[src/rtl/vga_pkg.sv]
// vga_pkg: shared definitions for the framebuffer datapath.
// Holds the default screen geometry, the 12-bit {R,G,B} colour type,
// the arbiter state encoding and the last linear pixel address.
package vga_pkg;

    localparam int FB_WIDTH     = 640;
    localparam int FB_HEIGHT    = 480;
    localparam int FB_ADDR_W    = 19;
    localparam int FB_LAST_ADDR = FB_WIDTH * FB_HEIGHT - 1;

    // 4 bits per channel, red in the top nibble.
    typedef struct packed {
        logic [3:0] r;
        logic [3:0] g;
        logic [3:0] b;
    } color_t;

    typedef enum logic {
        IDLE  = 1'b0,
        CLEAR = 1'b1
    } arb_state_t;

endpackage

[src/rtl/fb_clear_engine.sv]
// fb_clear_engine: full-screen fill sequencer.
// Ports:
//   pixel_clock  clock, rising edge
//   reset        synchronous, active-high
//   start        request a clear (ignored while one is running)
//   fill_color   colour latched together with start
//   grant        the arbiter let this engine use the RAM this cycle
//   busy         clear in progress
//   done         one-cycle pulse after the last pixel has been written
//   wr_addr      address of the pixel to write when granted
//   wr_data      colour to write when granted
module fb_clear_engine
    import vga_pkg::*;
#(
    parameter int WIDTH  = FB_WIDTH,
    parameter int HEIGHT = FB_HEIGHT,
    parameter int ADDR_W = FB_ADDR_W
) (
    input  logic              pixel_clock,
    input  logic              reset,
    input  logic              start,
    input  logic [11:0]       fill_color,
    input  logic              grant,
    output logic              busy,
    output logic              done,
    output logic [ADDR_W-1:0] wr_addr,
    output logic [11:0]       wr_data
);

    localparam logic [ADDR_W-1:0] LAST_ADDR = ADDR_W'(WIDTH * HEIGHT - 1);

    arb_state_t        state;
    logic [ADDR_W-1:0] count;
    color_t            color;

    always_ff @(posedge pixel_clock) begin
        if (reset) begin
            state <= IDLE;
            count <= '0;
            done  <= 1'b0;
        end else begin
            done <= 1'b0;
            case (state)
                IDLE: begin
                    if (start) begin
                        state <= CLEAR;
                        count <= '0;
                    end
                end
                CLEAR: begin
                    // The counter only moves when the display left the RAM free.
                    if (grant) begin
                        if (count == LAST_ADDR) begin
                            state <= IDLE;
                            done  <= 1'b1;
                            count <= '0;
                        end else begin
                            count <= count + 1'b1;
                        end
                    end
                end
                default: state <= IDLE;
            endcase
        end
    end

    // Fill colour is plain data: captured on an accepted start, never reset.
    always_ff @(posedge pixel_clock) begin
        if (state == IDLE && start) begin
            color <= fill_color;
        end
    end

    assign busy    = (state == CLEAR);
    assign wr_addr = count;
    assign wr_data = color;

endmodule

[src/rtl/framebuffer_arbiter.sv]
// framebuffer_arbiter: shares one single-port 12-bit framebuffer RAM between
// display scan-out reads, a pixel-write client and the clear engine.
// Priority each cycle: display read > clear engine > pixel write.
// Ports:
//   pixel_clock, reset                     clock / synchronous active-high reset
//   rd_req, rd_addr, rd_data, rd_valid     display read port (1-cycle latency)
//   wr_valid, wr_ready, wr_x, wr_y, wr_color  pixel write handshake
//   clear_start, clear_color, clear_busy, clear_done  clear engine control
//   mem_en, mem_we, mem_addr, mem_wdata, mem_rdata    RAM side
module framebuffer_arbiter
    import vga_pkg::*;
#(
    parameter int WIDTH  = FB_WIDTH,
    parameter int HEIGHT = FB_HEIGHT,
    parameter int ADDR_W = FB_ADDR_W
) (
    input  logic              pixel_clock,
    input  logic              reset,
    input  logic              rd_req,
    input  logic [ADDR_W-1:0] rd_addr,
    output logic [11:0]       rd_data,
    output logic              rd_valid,
    input  logic              wr_valid,
    output logic              wr_ready,
    input  logic [9:0]        wr_x,
    input  logic [8:0]        wr_y,
    input  logic [11:0]       wr_color,
    input  logic              clear_start,
    input  logic [11:0]       clear_color,
    output logic              clear_busy,
    output logic              clear_done,
    output logic              mem_en,
    output logic              mem_we,
    output logic [ADDR_W-1:0] mem_addr,
    output logic [11:0]       mem_wdata,
    input  logic [11:0]       mem_rdata
);

    logic              clr_busy;
    logic              clr_grant;
    logic [ADDR_W-1:0] clr_addr;
    logic [11:0]       clr_data;
    logic              wr_in_range;
    logic [ADDR_W-1:0] wr_lin_addr;
    logic              rd_vld_p1;

    fb_clear_engine #(
        .WIDTH  (WIDTH),
        .HEIGHT (HEIGHT),
        .ADDR_W (ADDR_W)
    ) u_clear (
        .pixel_clock (pixel_clock),
        .reset       (reset),
        .start       (clear_start),
        .fill_color  (clear_color),
        .grant       (clr_grant),
        .busy        (clr_busy),
        .done        (clear_done),
        .wr_addr     (clr_addr),
        .wr_data     (clr_data)
    );

    // Nothing touches the RAM while reset is held, even mid-clear.
    assign clr_grant = !reset && clr_busy && !rd_req;
    assign wr_ready  = !reset && !clr_busy && !rd_req;

    // Off-screen writes still complete the handshake but never reach the RAM.
    assign wr_in_range = (32'(wr_x) < WIDTH) && (32'(wr_y) < HEIGHT);
    assign wr_lin_addr = ADDR_W'(wr_y) * ADDR_W'(WIDTH) + ADDR_W'(wr_x);

    always_comb begin
        mem_en    = 1'b0;
        mem_we    = 1'b0;
        mem_addr  = '0;
        mem_wdata = '0;
        if (!reset && rd_req) begin
            mem_en   = 1'b1;
            mem_addr = rd_addr;
        end else if (clr_grant) begin
            mem_en    = 1'b1;
            mem_we    = 1'b1;
            mem_addr  = clr_addr;
            mem_wdata = clr_data;
        end else if (wr_valid && wr_ready && wr_in_range) begin
            mem_en    = 1'b1;
            mem_we    = 1'b1;
            mem_addr  = wr_lin_addr;
            mem_wdata = wr_color;
        end
    end

    // Stage p0 -> p1: read granted this cycle, RAM data returns next cycle.
    always_ff @(posedge pixel_clock) begin
        if (reset) begin
            rd_vld_p1 <= 1'b0;
        end else begin
            rd_vld_p1 <= rd_req;
        end
    end

    assign rd_valid   = rd_vld_p1;
    assign rd_data    = mem_rdata;
    assign clear_busy = clr_busy;

endmodule

[config.mk]
export PLATFORM = asap7
export DESIGN_NAME = framebuffer_arbiter
export DESIGN_NICKNAME = d
export VERILOG_FILES = /design/src/rtl/vga_pkg.sv /design/src/rtl/fb_clear_engine.sv /design/src/rtl/framebuffer_arbiter.sv
export SDC_FILE = /design/constraint.sdc
export NUM_CORES = 1
export LEC_CHECK = 0
export BUFFER_PORTS_ARGS = -buffer_cell BUFx2_ASAP7_75t_R
export CORE_MARGIN = 2
export CORE_UTILIZATION = 35
export CORNER = WC
export DETAILED_ROUTE_END_ITERATION = 7
export MAX_ROUTING_LAYER = M5
export PLACE_DENSITY = 0.6
export SETUP_SLACK_MARGIN = 20.0
export SLEW_MARGIN = 15
export SYNTH_ARGS = -nofsm -noshare
export SYNTH_HDL_FRONTEND = slang
export SYNTH_SLANG_ARGS = --single-unit
[constraint.sdc]
# times in ps, capacitances in fF
create_clock -name pixel_clock -period 830 [get_ports pixel_clock]
set_clock_uncertainty 20 [all_clocks]
set_input_delay 83 -clock pixel_clock [delete_from_list [all_inputs] [get_ports pixel_clock]]
set_output_delay 83 -clock pixel_clock [all_outputs]
set_load 5 [all_outputs]
Word level (Yosys, flattened, before mapping)
Cells that the tools add are included.
{ "op_classes": {"n_addsub": 2, "n_mul": 1, "n_lt_le_gt_ge": 2, "eq_ne": 3, "muxes": 19, "bitwise_logic": 2, "reduce_logical": 14} }
{ "ops": {"columns": ["cell", "count"], "rows": [
  ["19-bit 2-to-1 mux", 6],
  ["19-bit one-hot mux with 2 select lines", 1],
  ["12-bit 2-to-1 mux", 3],
  ["19-bit by 1-bit adder with 19-bit output (second input constant)", 1],
  ["19-bit by 10-bit adder with 19-bit output", 1],
  ["19-bit equality test (second input constant)", 1],
  ["9-bit by 3-bit multiplier with 12-bit output (second input constant)", 1],
  ["10-bit < comparator (second input constant)", 1],
  ["1-bit logical AND", 9],
  ["9-bit < comparator (second input constant)", 1],
  ["1-bit 2-to-1 mux", 8],
  ["2-bit != test (second input constant)", 2],
  ["1-bit zero test", 3],
  ["3-bit OR reduction", 1],
  ["1-bit inverter", 2],
  ["1-bit one-hot mux with 2 select lines", 1],
  ["2-bit AND reduction", 1]
]} }
{ "word_totals": {"ff_bits": 34, "in_bits": 79} }

Logic depth before layout (Yosys ltp)
Gate-level depths: netlist of the first run.
{ "logic_depth": {"ltp_word": 8, "depth_mapped": 11, "ltp_nobuf": 10} }

Hierarchy
From an unflattened synthesis of the first run, not the netlist that was laid out.
{ "hier_totals": {"hier_cells": 381, "hier_area_um2": 45.533} }
{ "by_module_without_submodules": {"columns": ["mod", "instances", "cells_each", "area_per_inst_um2", "seq_area_each_um2"], "rows": [
  ["fb_clear_engine", 1, 210, 26.142, 9.623],
  ["framebuffer_arbiter", 1, 171, 19.391, 0.292]
]} }

Worst setup path before layout of the first run
No wires, ideal clock.
{ "synth_path": {"kind": "input to output", "startpoint": "input wr_y[1]", "endpoint": "output mem_addr[17]", "t_arrival_ps": 645.6, "required_ps": 727.0, "setup_slack_ps": 81.4, "path_stages": 11, "path_cell_list": "BUFx2 XOR2x2 NAND2x1 FAx1 XOR2x2 XNOR2x2 XNOR2x2 AND4x1 AND4x1 AO21x1 AND3x1"} }
{ "synth_between": {"elab_chain_len": 6, "word_cells_on_any_way": 8, "classes_between": "1 x add/sub; 1 x mul; 1 x order compare; 3 x mux; 2 x reduce/logical"} }
{ "synth_lines": {"columns": ["item", "line", "source"], "rows": [
  ["start: declaration", "framebuffer_arbiter.sv:26", "input logic [8:0] wr_y,"],
  ["parallel branches: the longest is 3 deep, another holds 19-bit by 10-bit adder with 19-bit output", null, null],
  ["19-bit 2-to-1 mux (*)", "framebuffer_arbiter.sv:84", "end else if (wr_valid && wr_ready && wr_in_range) begin"],
  ["19-bit 2-to-1 mux (*)", "framebuffer_arbiter.sv:79", "end else if (clr_grant) begin"],
  ["19-bit 2-to-1 mux (*)", "framebuffer_arbiter.sv:76", "if (!reset && rd_req) begin"],
  ["end: declaration", "framebuffer_arbiter.sv:34", "output logic [ADDR_W-1:0] mem_addr,"]
]} }
Every way passes the cells marked *.

Worst setup path in the final report of the first run
{ "layout_path": {"startpoint": "input wr_y[3]", "endpoint": "output mem_addr[16]"} }
The elaborated chain is that of the path after synthesis.

==> run summary, run 1 <==
Outcome: complete, no violations
H-Tree Level Count: 2
Maximum number of pins on one net before global-route repair: 21
Syn Area/Cell: 0.115 um^2
Area contributors post-synth: DFFHQNx1, BUFx2, XNOR2x2
Die X: 15.3 um
Count leader, synth: INVx1
Worst-path clk slew: 30 ps
Synth Flop Type: DFFHQNx1
M3 wire length: 457 um
Crit path required time: 727 ps
GP Congestion: 0.577
Starting density of the core: 0.359
Combinational fraction of design power: 0.395
P_sw: 35.8 uW
Final Hold Viols: 0
Layout Nets: 542
Synthesized area: 44.7 um^2
GRT Overall Usage: 0.0738
Post-synth top area cell: DFFHQNx1
CP Capture Type: primary output
VDD IR max: 1.10 mV
RSZ-0062 raised after global routing: no
Static Leak: 606 nW
Final worst-path cycle share: 0.941
First-pass GRT wire length: 1.73 mm
Synth cell types: 41
Post-CTS Setup Inserts: 0
Clock power share: 0.239
Via Count: 3,695
Switch share: 0.312
Post-CTS sizing: 0
Mapped Nets: 472
CP endpoint: mem_addr[16]
Cell-internal power: 78.2 uW
Clock Tree Buf Depth: 2
Die area: 234 um^2
M4 WL post-DR: 150 um
Reg2reg setup slack: 254 ps
Final setup viols: 0
Hold_buf cts: 0
Routed len/inst: 2.07 um
Num rows: 41
Minimum clock period: 781 ps
WS Path Type: in -> out
I/O pins: 128
Core area: 124 um^2
# DRC: 0
DR pass1 iterations: 3
Asr flop ratio synth: 0
CTS buffer count: 5
Area occupied by multi-input gates: 28.8 um^2
Hold Path Class: in -> reg
Vias in the first global route: 3,460
Register area share after synthesis: 0.222
Worst Max-Slew Pin Slew: 161 ps
TNS Setup: 0 ps
Detail Route Antenna Nets: 0
Filler cell count: 661
Final WS setup: 48.7 ps
Reg area: 9.91 um^2
WL M2: 448 um
Post-Route WL: 1.12 mm
Final std cells w/o fill: 542
Clock latency on the worst-skew pair: 79 ps
Syn. warnings: 1
Hold Path Depth: 2
CP Max Fanout: 4
Share of the synthesized area in the top cell type: 0.222
Max-cap violations: 0
Hold Slack: 22.8 ps
Via density: 6.82
Root Driver: BUFx4
R2R Path Start: u_clear.wr_addr[8]$_SDFFE_PP0P_
Gr ovfl total: 0
CTS tree: built
Highest clock rate: 1280 MHz
R2R Path End: u_clear.wr_addr[18]$_SDFFE_PP0P_
IO buf count: 103
DRT iter0 DRCs: 132
Die height: 15.3 um
Diodes inserted: 0
Area growth from synthesis to layout: 17.5%
Max transition margin: 0.497
Number of synthesized register bits: 34
Synth top cells by count: INVx1, BUFx2, DFFHQNx1
Dpl ws: 48.7 ps
Slew Viols, Final: 0
Crit start category: primary input
Worst endpoint data arrival time: 678 ps
Synth Instances: 389
# placed instances: 534
Post-DP HPWL: 929 um
Worst Setup SP: wr_y[3]
Share of cells above drive strength 1: 0.454
Reg power frac: 0.366
Worst R2R Path Depth: 7
PD cells: 2180 nW/um^2
# clock sinks: 34
-- through the flow --
stage                     total power, mW   util  area [um^2]
after floorplan                    0.0819      -         44.7
after global placement             0.0885  0.415         51.6
after detailed placement           0.0888  0.415         51.6
after CTS                           0.116  0.422         52.5
after global routing                0.119  0.422         52.5
final                               0.115  0.422         52.5
-- power groups by stage --
stage / Combinational (mW) / Clock (mW) / Sequential [mW]
after global placement: 0.0452 / 0 / 0.0434
after floorplan: 0.0387 / 0 / 0.0432
final: 0.0452 / 0.0274 / 0.0420
after global routing: 0.0475 / 0.0293 / 0.0420
after CTS: 0.0455 / 0.0281 / 0.0420
after detailed placement: 0.0454 / 0 / 0.0434
-- state kept, by name, summed over array words and instances, names as in the netlist --
signal,count
u_clear.wr_addr,19
u_clear.wr_data,12
u_clear.busy,1
u_clear.done,1
rd_valid,1
-- cells by family after synthesis --
kind of cell	Yosys count	share of synthesized area
fa+ha+maj	5	0.0212
compound gates	89	0.243
buf+inv	101	0.134
flops	34	0.222
simple gates	132	0.279
xor+xnor	28	0.102
-- worst min-delay path by stage --
stage | from | to | slack (ps)
4_1_cts | reset | u_clear.wr_addr[12]$_SDFFE_PP0P_ | 21
5_1_grt | reset | u_clear.wr_addr[12]$_SDFFE_PP0P_ | 23
2_1_floorplan | u_clear.wr_data[0]$_DFFE_PP_ | u_clear.wr_data[0]$_DFFE_PP_ | 75
3_5_place_dp | u_clear.wr_data[5]$_DFFE_PP_ | u_clear.wr_data[5]$_DFFE_PP_ | 77
6_report | reset | u_clear.wr_addr[12]$_SDFFE_PP0P_ | 23
3_3_place_gp | u_clear.wr_data[4]$_DFFE_PP_ | u_clear.wr_data[4]$_DFFE_PP_ | 77
-- final cells by class --
class,instances,area share
multi-input combinational,254,0.548
clock buffer,8,0.0172
tap,82,0.0456
inverter,51,0.0428
sequential,34,0.189
timing repair buffer,113,0.157
-- critical path: stages --
cell     delay [ps]
BUFx2            30
XOR2x2           49
NAND2x1          30
FAx1             52
XOR2x2           66
XNOR2x2          53
XNOR2x2          49
AND4x1           64
AND4x1           72
XNOR2x1          22
AO222x2          62
BUFx2            44
-- layer usage --
layer / up-vias / GRT usage / part of all wire
M1: 1463 / - / -
M2: 1942 / 0.130 / 0.40
M3: 228 / 0.0983 / 0.41
M4: 62 / 0.0286 / 0.13
M5: 0 / 0.0216 / 0.057
M6: 0 / - / 0
M7: - / - / 0
-- layout by cell type, fill, tap and decap left out, drive strengths merged, types with 13 or more instances in the layout --
| cell type | synthesis | layout |
|---|---|---|
| AND2 | 19 | 19 |
| AND3 | 29 | 29 |
| AO21 | 22 | 22 |
| AO221 | 14 | 14 |
| AO32 | 13 | 13 |
| BUF | 50 | 121 |
| DFFHQN | 34 | 34 |
| INV | 51 | 51 |
| NAND2 | 23 | 23 |
| OA21 | 17 | 17 |
| OR3 | 17 | 17 |
| XNOR2 | 21 | 21 |
(Power assumes the default switching activity.)
==> run 2, diff against run 1 <==
Settings changed: ABC_AREA set to 1.
==> run summary, run 2 <==
I/O pins: 128
R2R Path Start: u_clear.busy$_SDFF_PP0_
CTS tree: built
Via density: 6.39
Max reg flops: 19
Post-CTS Setup Inserts: 0
Share of cells above drive strength 1: 0.384
Grt M3 use: 0.113
Detail Route Antenna Nets: 0
Worst R2R Path Depth: 10
Register area share after synthesis: 0.226
Outcome: complete, no violations
Layout Nets: 561
M4 GRT Util: 0.0186
Post-DP Area: 50.9 um^2
TNS Setup: 0 ps
PD cells: 2400 nW/um^2
Routed len/inst: 1.94 um
Minimum clock period: 734 ps
Worst Max-Slew Pin Slew: 199 ps
Post-CTS sizing: 0
Syn. warnings: 1
Synth Instances: 406
CP Max Fanout: 6
GP Congestion: 0.662
# clock sinks: 34
Mapped Nets: 489
First-pass GRT wire length: 1.66 mm
Hold Path Class: in -> reg
Syn Area/Cell: 0.108 um^2
Reg2reg setup slack: 231 ps
DRT iter0 DRCs: 87
Clock Tree Buf Depth: 2
Max-cap violations: 0
Synth top cells by count: INVx1, NAND2x1, AO21x1
CP endpoint: mem_addr[18]
Dpl ws: 96.0 ps
Core area: 120 um^2
DR pass1 iterations: 4
Worst-path clk slew: 31 ps
Diodes inserted: 0
RSZ-0062 raised after global routing: no
Commonest non-fill, non-tap cell in the layout: BUFx2
Clock latency on the worst-skew pair: 80 ps
GRT Overall Usage: 0.0731
Final WS setup: 95.7 ps
H-Tree Level Count: 2
VDD IR max: 1.26 mV
Asr flop ratio synth: 0
Highest clock rate: 1360 MHz
Worst path max stage delay: 94 ps
Die X: 15.2 um
Reg area: 9.91 um^2
Final Hold Viols: 0
CTS buffer count: 5
WS Path Type: in -> out
# DRC: 0
Synth Flop Type: DFFHQNx1
Synthesized area: 43.9 um^2
Crit start category: primary input
Area growth from synthesis to layout: 18.8%
Filler cell count: 657
Final worst-path cycle share: 0.885
Slew Viols, Final: 0
R2R Path End: u_clear.wr_addr[10]$_SDFFE_PP0P_
Num rows: 40
Post-DP HPWL: 952 um
GR Layer Usage M2: 0.0946
Hold_buf cts: 0
Post-Route WL: 1.09 mm
Final setup viols: 0
Vias in the first global route: 3,514
Share of the synthesized area in the top cell type: 0.226
Most frequent cells in the layout: BUFx2, INVx1, NAND2x1
Maximum number of pins on one net before global-route repair: 22
Post-synth top area cell: DFFHQNx1
Fin area: 52.2 um^2
Worst endpoint data arrival time: 631 ps
Count leader, synth: INVx1
Starting density of the core: 0.365
Worst path slowest cell: FAx1
GRT busiest layer: M3
CP Capture Type: primary output
Via Count: 3,573
Most used cell, CP: NAND2x1
IO buf count: 103
Number of synthesized register bits: 34
Hold Slack: 18.4 ps
Area contributors post-synth: DFFHQNx1, NAND2x1, AO21x1
Synth cell types: 35
Cell Chain, Critical Path: BUFx2, AND2x2, INVx1, FAx1, INVx1, AOI21x1, NAND2x1, NAND2x1, XOR2x2, INVx3, NOR2x2, NAND2x1, AND2x2, OAI21x1, BUFx2
Die height: 15.2 um
Max transition margin: 0.378
Area occupied by multi-input gates: 28.3 um^2
Root Driver: BUFx4
Worst Setup SP: wr_y[6]
Static Leak: 619 nW
Die area: 231 um^2
Gr ovfl total: 0
Crit path required time: 727 ps
Overall Power: 125 uW
==> run 2: cell types whose count changed after synthesis, sizes merged, moves of 8 or more <==
cell / previous run / this run
AOI21: 3 / 12
OR3: 17 / 4
AO221: 14 / 1
INV: 51 / 59
AO21: 22 / 43
NAND2: 23 / 52
NOR2: 8 / 25
BUF: 50 / 40
XNOR2: 21 / 3
AND4: 8 / 0
==> run 2: cell families (layout without fill, tap and decap cells) <==
kind of cell	after synthesis	in the layout	synth area share
AOI/OAI and AO/OA	107	107	0.254
xor gates and xnor gates	15	15	0.0555
adders and majority gates	4	4	0.0186
buffers and inverters	99	172	0.130
DFF	34	34	0.226
and+or+nand+nor	147	147	0.316
==> run 2: worst min-delay path by stage <==
stage | start | to | slack, ps | cells after the start
2_1_floorplan | u_clear.wr_addr[10]$_SDFFE_PP0P_ | u_clear.wr_addr[10]$_SDFFE_PP0P_ | 65 | 1
3_5_place_dp | u_clear.wr_data[10]$_DFFE_PP_ | u_clear.wr_data[10]$_DFFE_PP_ | 76 | 2
3_3_place_gp | u_clear.wr_addr[10]$_SDFFE_PP0P_ | u_clear.wr_addr[10]$_SDFFE_PP0P_ | 76 | 1
4_1_cts | reset | u_clear.busy$_SDFF_PP0_ | 17 | 2
6_report | reset | u_clear.busy$_SDFF_PP0_ | 18 | 2
5_1_grt | reset | u_clear.busy$_SDFF_PP0_ | 17 | 2
==> run 2: area by class of cell <==
| cell class | instances | area share |
|---|---|---|
| multi-input combinational | 273 | 0.543 |
| sequential | 34 | 0.190 |
| timing repair buffer | 105 | 0.147 |
| inverter | 59 | 0.0514 |
| tap | 80 | 0.0447 |
| clock buffer | 8 | 0.0243 |
==> run 2: per-stage QoR <==
step / util / std cells
finish: 0.434 / 559
global route: 0.434 / 559
CTS: 0.434 / 559
detailed placement: 0.424 / 551
global placement: 0.424 / 551
floorplan: - / 406
==> run 2: critical path, delay by kind of cell <==
family	cells	cell delay, ps
xor+xnor	1	58
fa+ha+maj	1	94
simple gates	6	163
compound gates	2	55
buf+inv	5	175
==> run 2: metal layers <==
layer,part of all wire,routed length (um),vias up
M7,0,0,-
M6,0,0,0
M5,0.16,175,0
M4,0.065,71,128
M3,0.47,506,197
M2,0.31,332,1794
M1,-,-,1454
==> run 2: power by group <==
part / switching [mW] / internal [mW] / total [mW] / leakage, nW
registers: 0.000890 / 0.0419 / 0.0428 / 92.4
logic: 0.0254 / 0.0193 / 0.0453 / 503
clock network: 0.0132 / 0.0236 / 0.0368 / 24.3
total: 0.0395 / 0.0847 / 0.125 / 619
==> run 3, diff against run 2 <==
Settings changed: CORE_UTILIZATION 35 to 52, PLACE_DENSITY 0.6 to 0.82, SLEW_MARGIN 15 to not set.
==> run summary, run 3 (synthesis results as in run 2) <==
Outcome: complete, no violations
VDD IR max: 0.901 mV
Crit start category: primary input
Commonest non-fill, non-tap cell in the layout: BUFx2
Starting density of the core: 0.540
Final WS setup: 90.8 ps
WS Path Type: in -> out
Hold Path Class: in -> reg
Hold_buf cts: 0
I/O pins: 128
Crit path required time: 727 ps
Dpl ws: 91.7 ps
CTS buffer count: 5
Combinational fraction of design power: 0.374
Worst-path clk slew: 49 ps
Clock latency on the worst-skew pair: 79 ps
Hold Path Depth: 2
First-pass GRT wire length: 1.63 mm
CTS tree: built
Worst Max-Slew Pin Slew: 152 ps
Switch share: 0.328
Vias in the first global route: 3,601
# placed instances: 538
Final std cells w/o fill: 546
Share of cells above drive strength 1: 0.385
# clock sinks: 34
Die height: 13.2 um
Final worst-path cycle share: 0.891
CP Max Fanout: 6
DR pass1 iterations: 4
Overall Power: 121 uW
Worst Setup SP: wr_y[6]
P_sw: 39.7 uW
Worst R2R Path Depth: 10
Reg power frac: 0.352
Worst endpoint data arrival time: 636 ps
Hold Path End: u_clear.busy$_SDFF_PP0_
R2R Path Start: u_clear.busy$_SDFF_PP0_
Final Hold Viols: 0
PD cells: 2350 nW/um^2
Minimum clock period: 739 ps
Post-DP HPWL: 904 um
Die X: 13.2 um
Layout Nets: 562
Die area: 174 um^2
Maximum number of pins on one net before global-route repair: 22
Post-Route WL: 1.04 mm
H-Tree Level Count: 2
Most frequent cells in the layout: BUFx2, INVx1, NAND2x1
Detail Route Antenna Nets: 0
Fin util: 0.635
Static Leak: 617 nW
Via Count: 3,632
Area growth from synthesis to layout: 17.7%
Cell-internal power: 80.9 uW
TNS Setup: 0 ps
Gr ovfl total: 0
RSZ-0062 raised after global routing: no
IO buf count: 103
Filler cell count: 479
# DRC: 0
Reg2reg setup slack: 221 ps
Via density: 6.65
Highest clock rate: 1350 MHz
Post-CTS Setup Inserts: 0
Final setup viols: 0
GRT Overall Usage: 0.0921
Root Driver: BUFx2
Max-cap violations: 0
Routed len/inst: 1.90 um
Clock Tree Buf Depth: 2
Post-CTS sizing: 0
GP Congestion: 0.633
Num rows: 33
Diodes inserted: 0
Slew Viols, Final: 0
Core area: 81.3 um^2
CP Capture Type: primary output
Hold_sp: reset
R2R Path End: u_clear.wr_addr[10]$_SDFFE_PP0P_
DRT iter0 DRCs: 87
Max transition margin: 0.524
Max reg flops: 19
Clock power share: 0.274
## run 3: changes by cell type in the layout (fill, tap and decap cells not counted), sizes merged
| cell | previous run | this run |
|---|---|---|
| BUF | 113 | 114 |
## run 3: per-stage QoR
step           area [um^2]  hold WS, ps
2_1_floorplan         43.9         64.9
3_3_place_gp          50.5         74.5
3_5_place_dp          50.5         74.2
4_1_cts               51.7         14.2
5_1_grt               51.7         13.9
6_report              51.7         15.0
## run 3: critical path: stages
cell	delay, ps
BUFx2	37
AND2x2	42
INVx1	19
FAx1	97
INVx1	57
AOI21x1	39
NAND2x1	26
NAND2x1	17
XOR2x2	58
INVx3	17
NOR2x2	28
NAND2x1	18
AND2x2	31
OAI21x1	17
BUFx2	48
## run 3: worst max path at each step
stage	to	depth (start not counted)	slack [ps]
2_1_floorplan	mem_addr[18]	14	157
3_3_place_gp	mem_addr[18]	15	109
5_1_grt	mem_addr[18]	15	63
4_1_cts	mem_addr[18]	15	91
3_5_place_dp	mem_addr[18]	15	92
6_report	mem_addr[18]	15	91
## run 3: metal layers
| metal | global-route usage | vias up | routed length (um) |
|---|---|---|---|
| M3 | 0.148 | 230 | 510 |
| M6 | - | 0 | 0 |
| M7 | - | - | 0 |
| M4 | 0.0181 | 115 | 71 |
| M5 | 0.0557 | 0 | 138 |
| M2 | 0.125 | 1831 | 318 |
| M1 | - | 1456 | - |
## run 3: power groups by stage
stage          combinational [mW]  clock (mW)  sequential, mW
5_1_grt                    0.0476      0.0345          0.0428
6_report                   0.0454      0.0333          0.0426
3_5_place_dp               0.0455           0          0.0443
3_3_place_gp               0.0449           0          0.0443
4_1_cts                    0.0456      0.0334          0.0427
2_1_floorplan              0.0381           0          0.0443
## run 3: layout make-up
class / instances / area [um^2] / share of cell area
multi-input cells: 273 / 28.3 / 0.548
flip-flops and latches: 34 / 9.91 / 0.192
repair buffers: 106 / 7.73 / 0.150
inverters: 59 / 2.68 / 0.0519
well taps: 66 / 1.92 / 0.0372
clock buffers: 8 / 1.12 / 0.0217
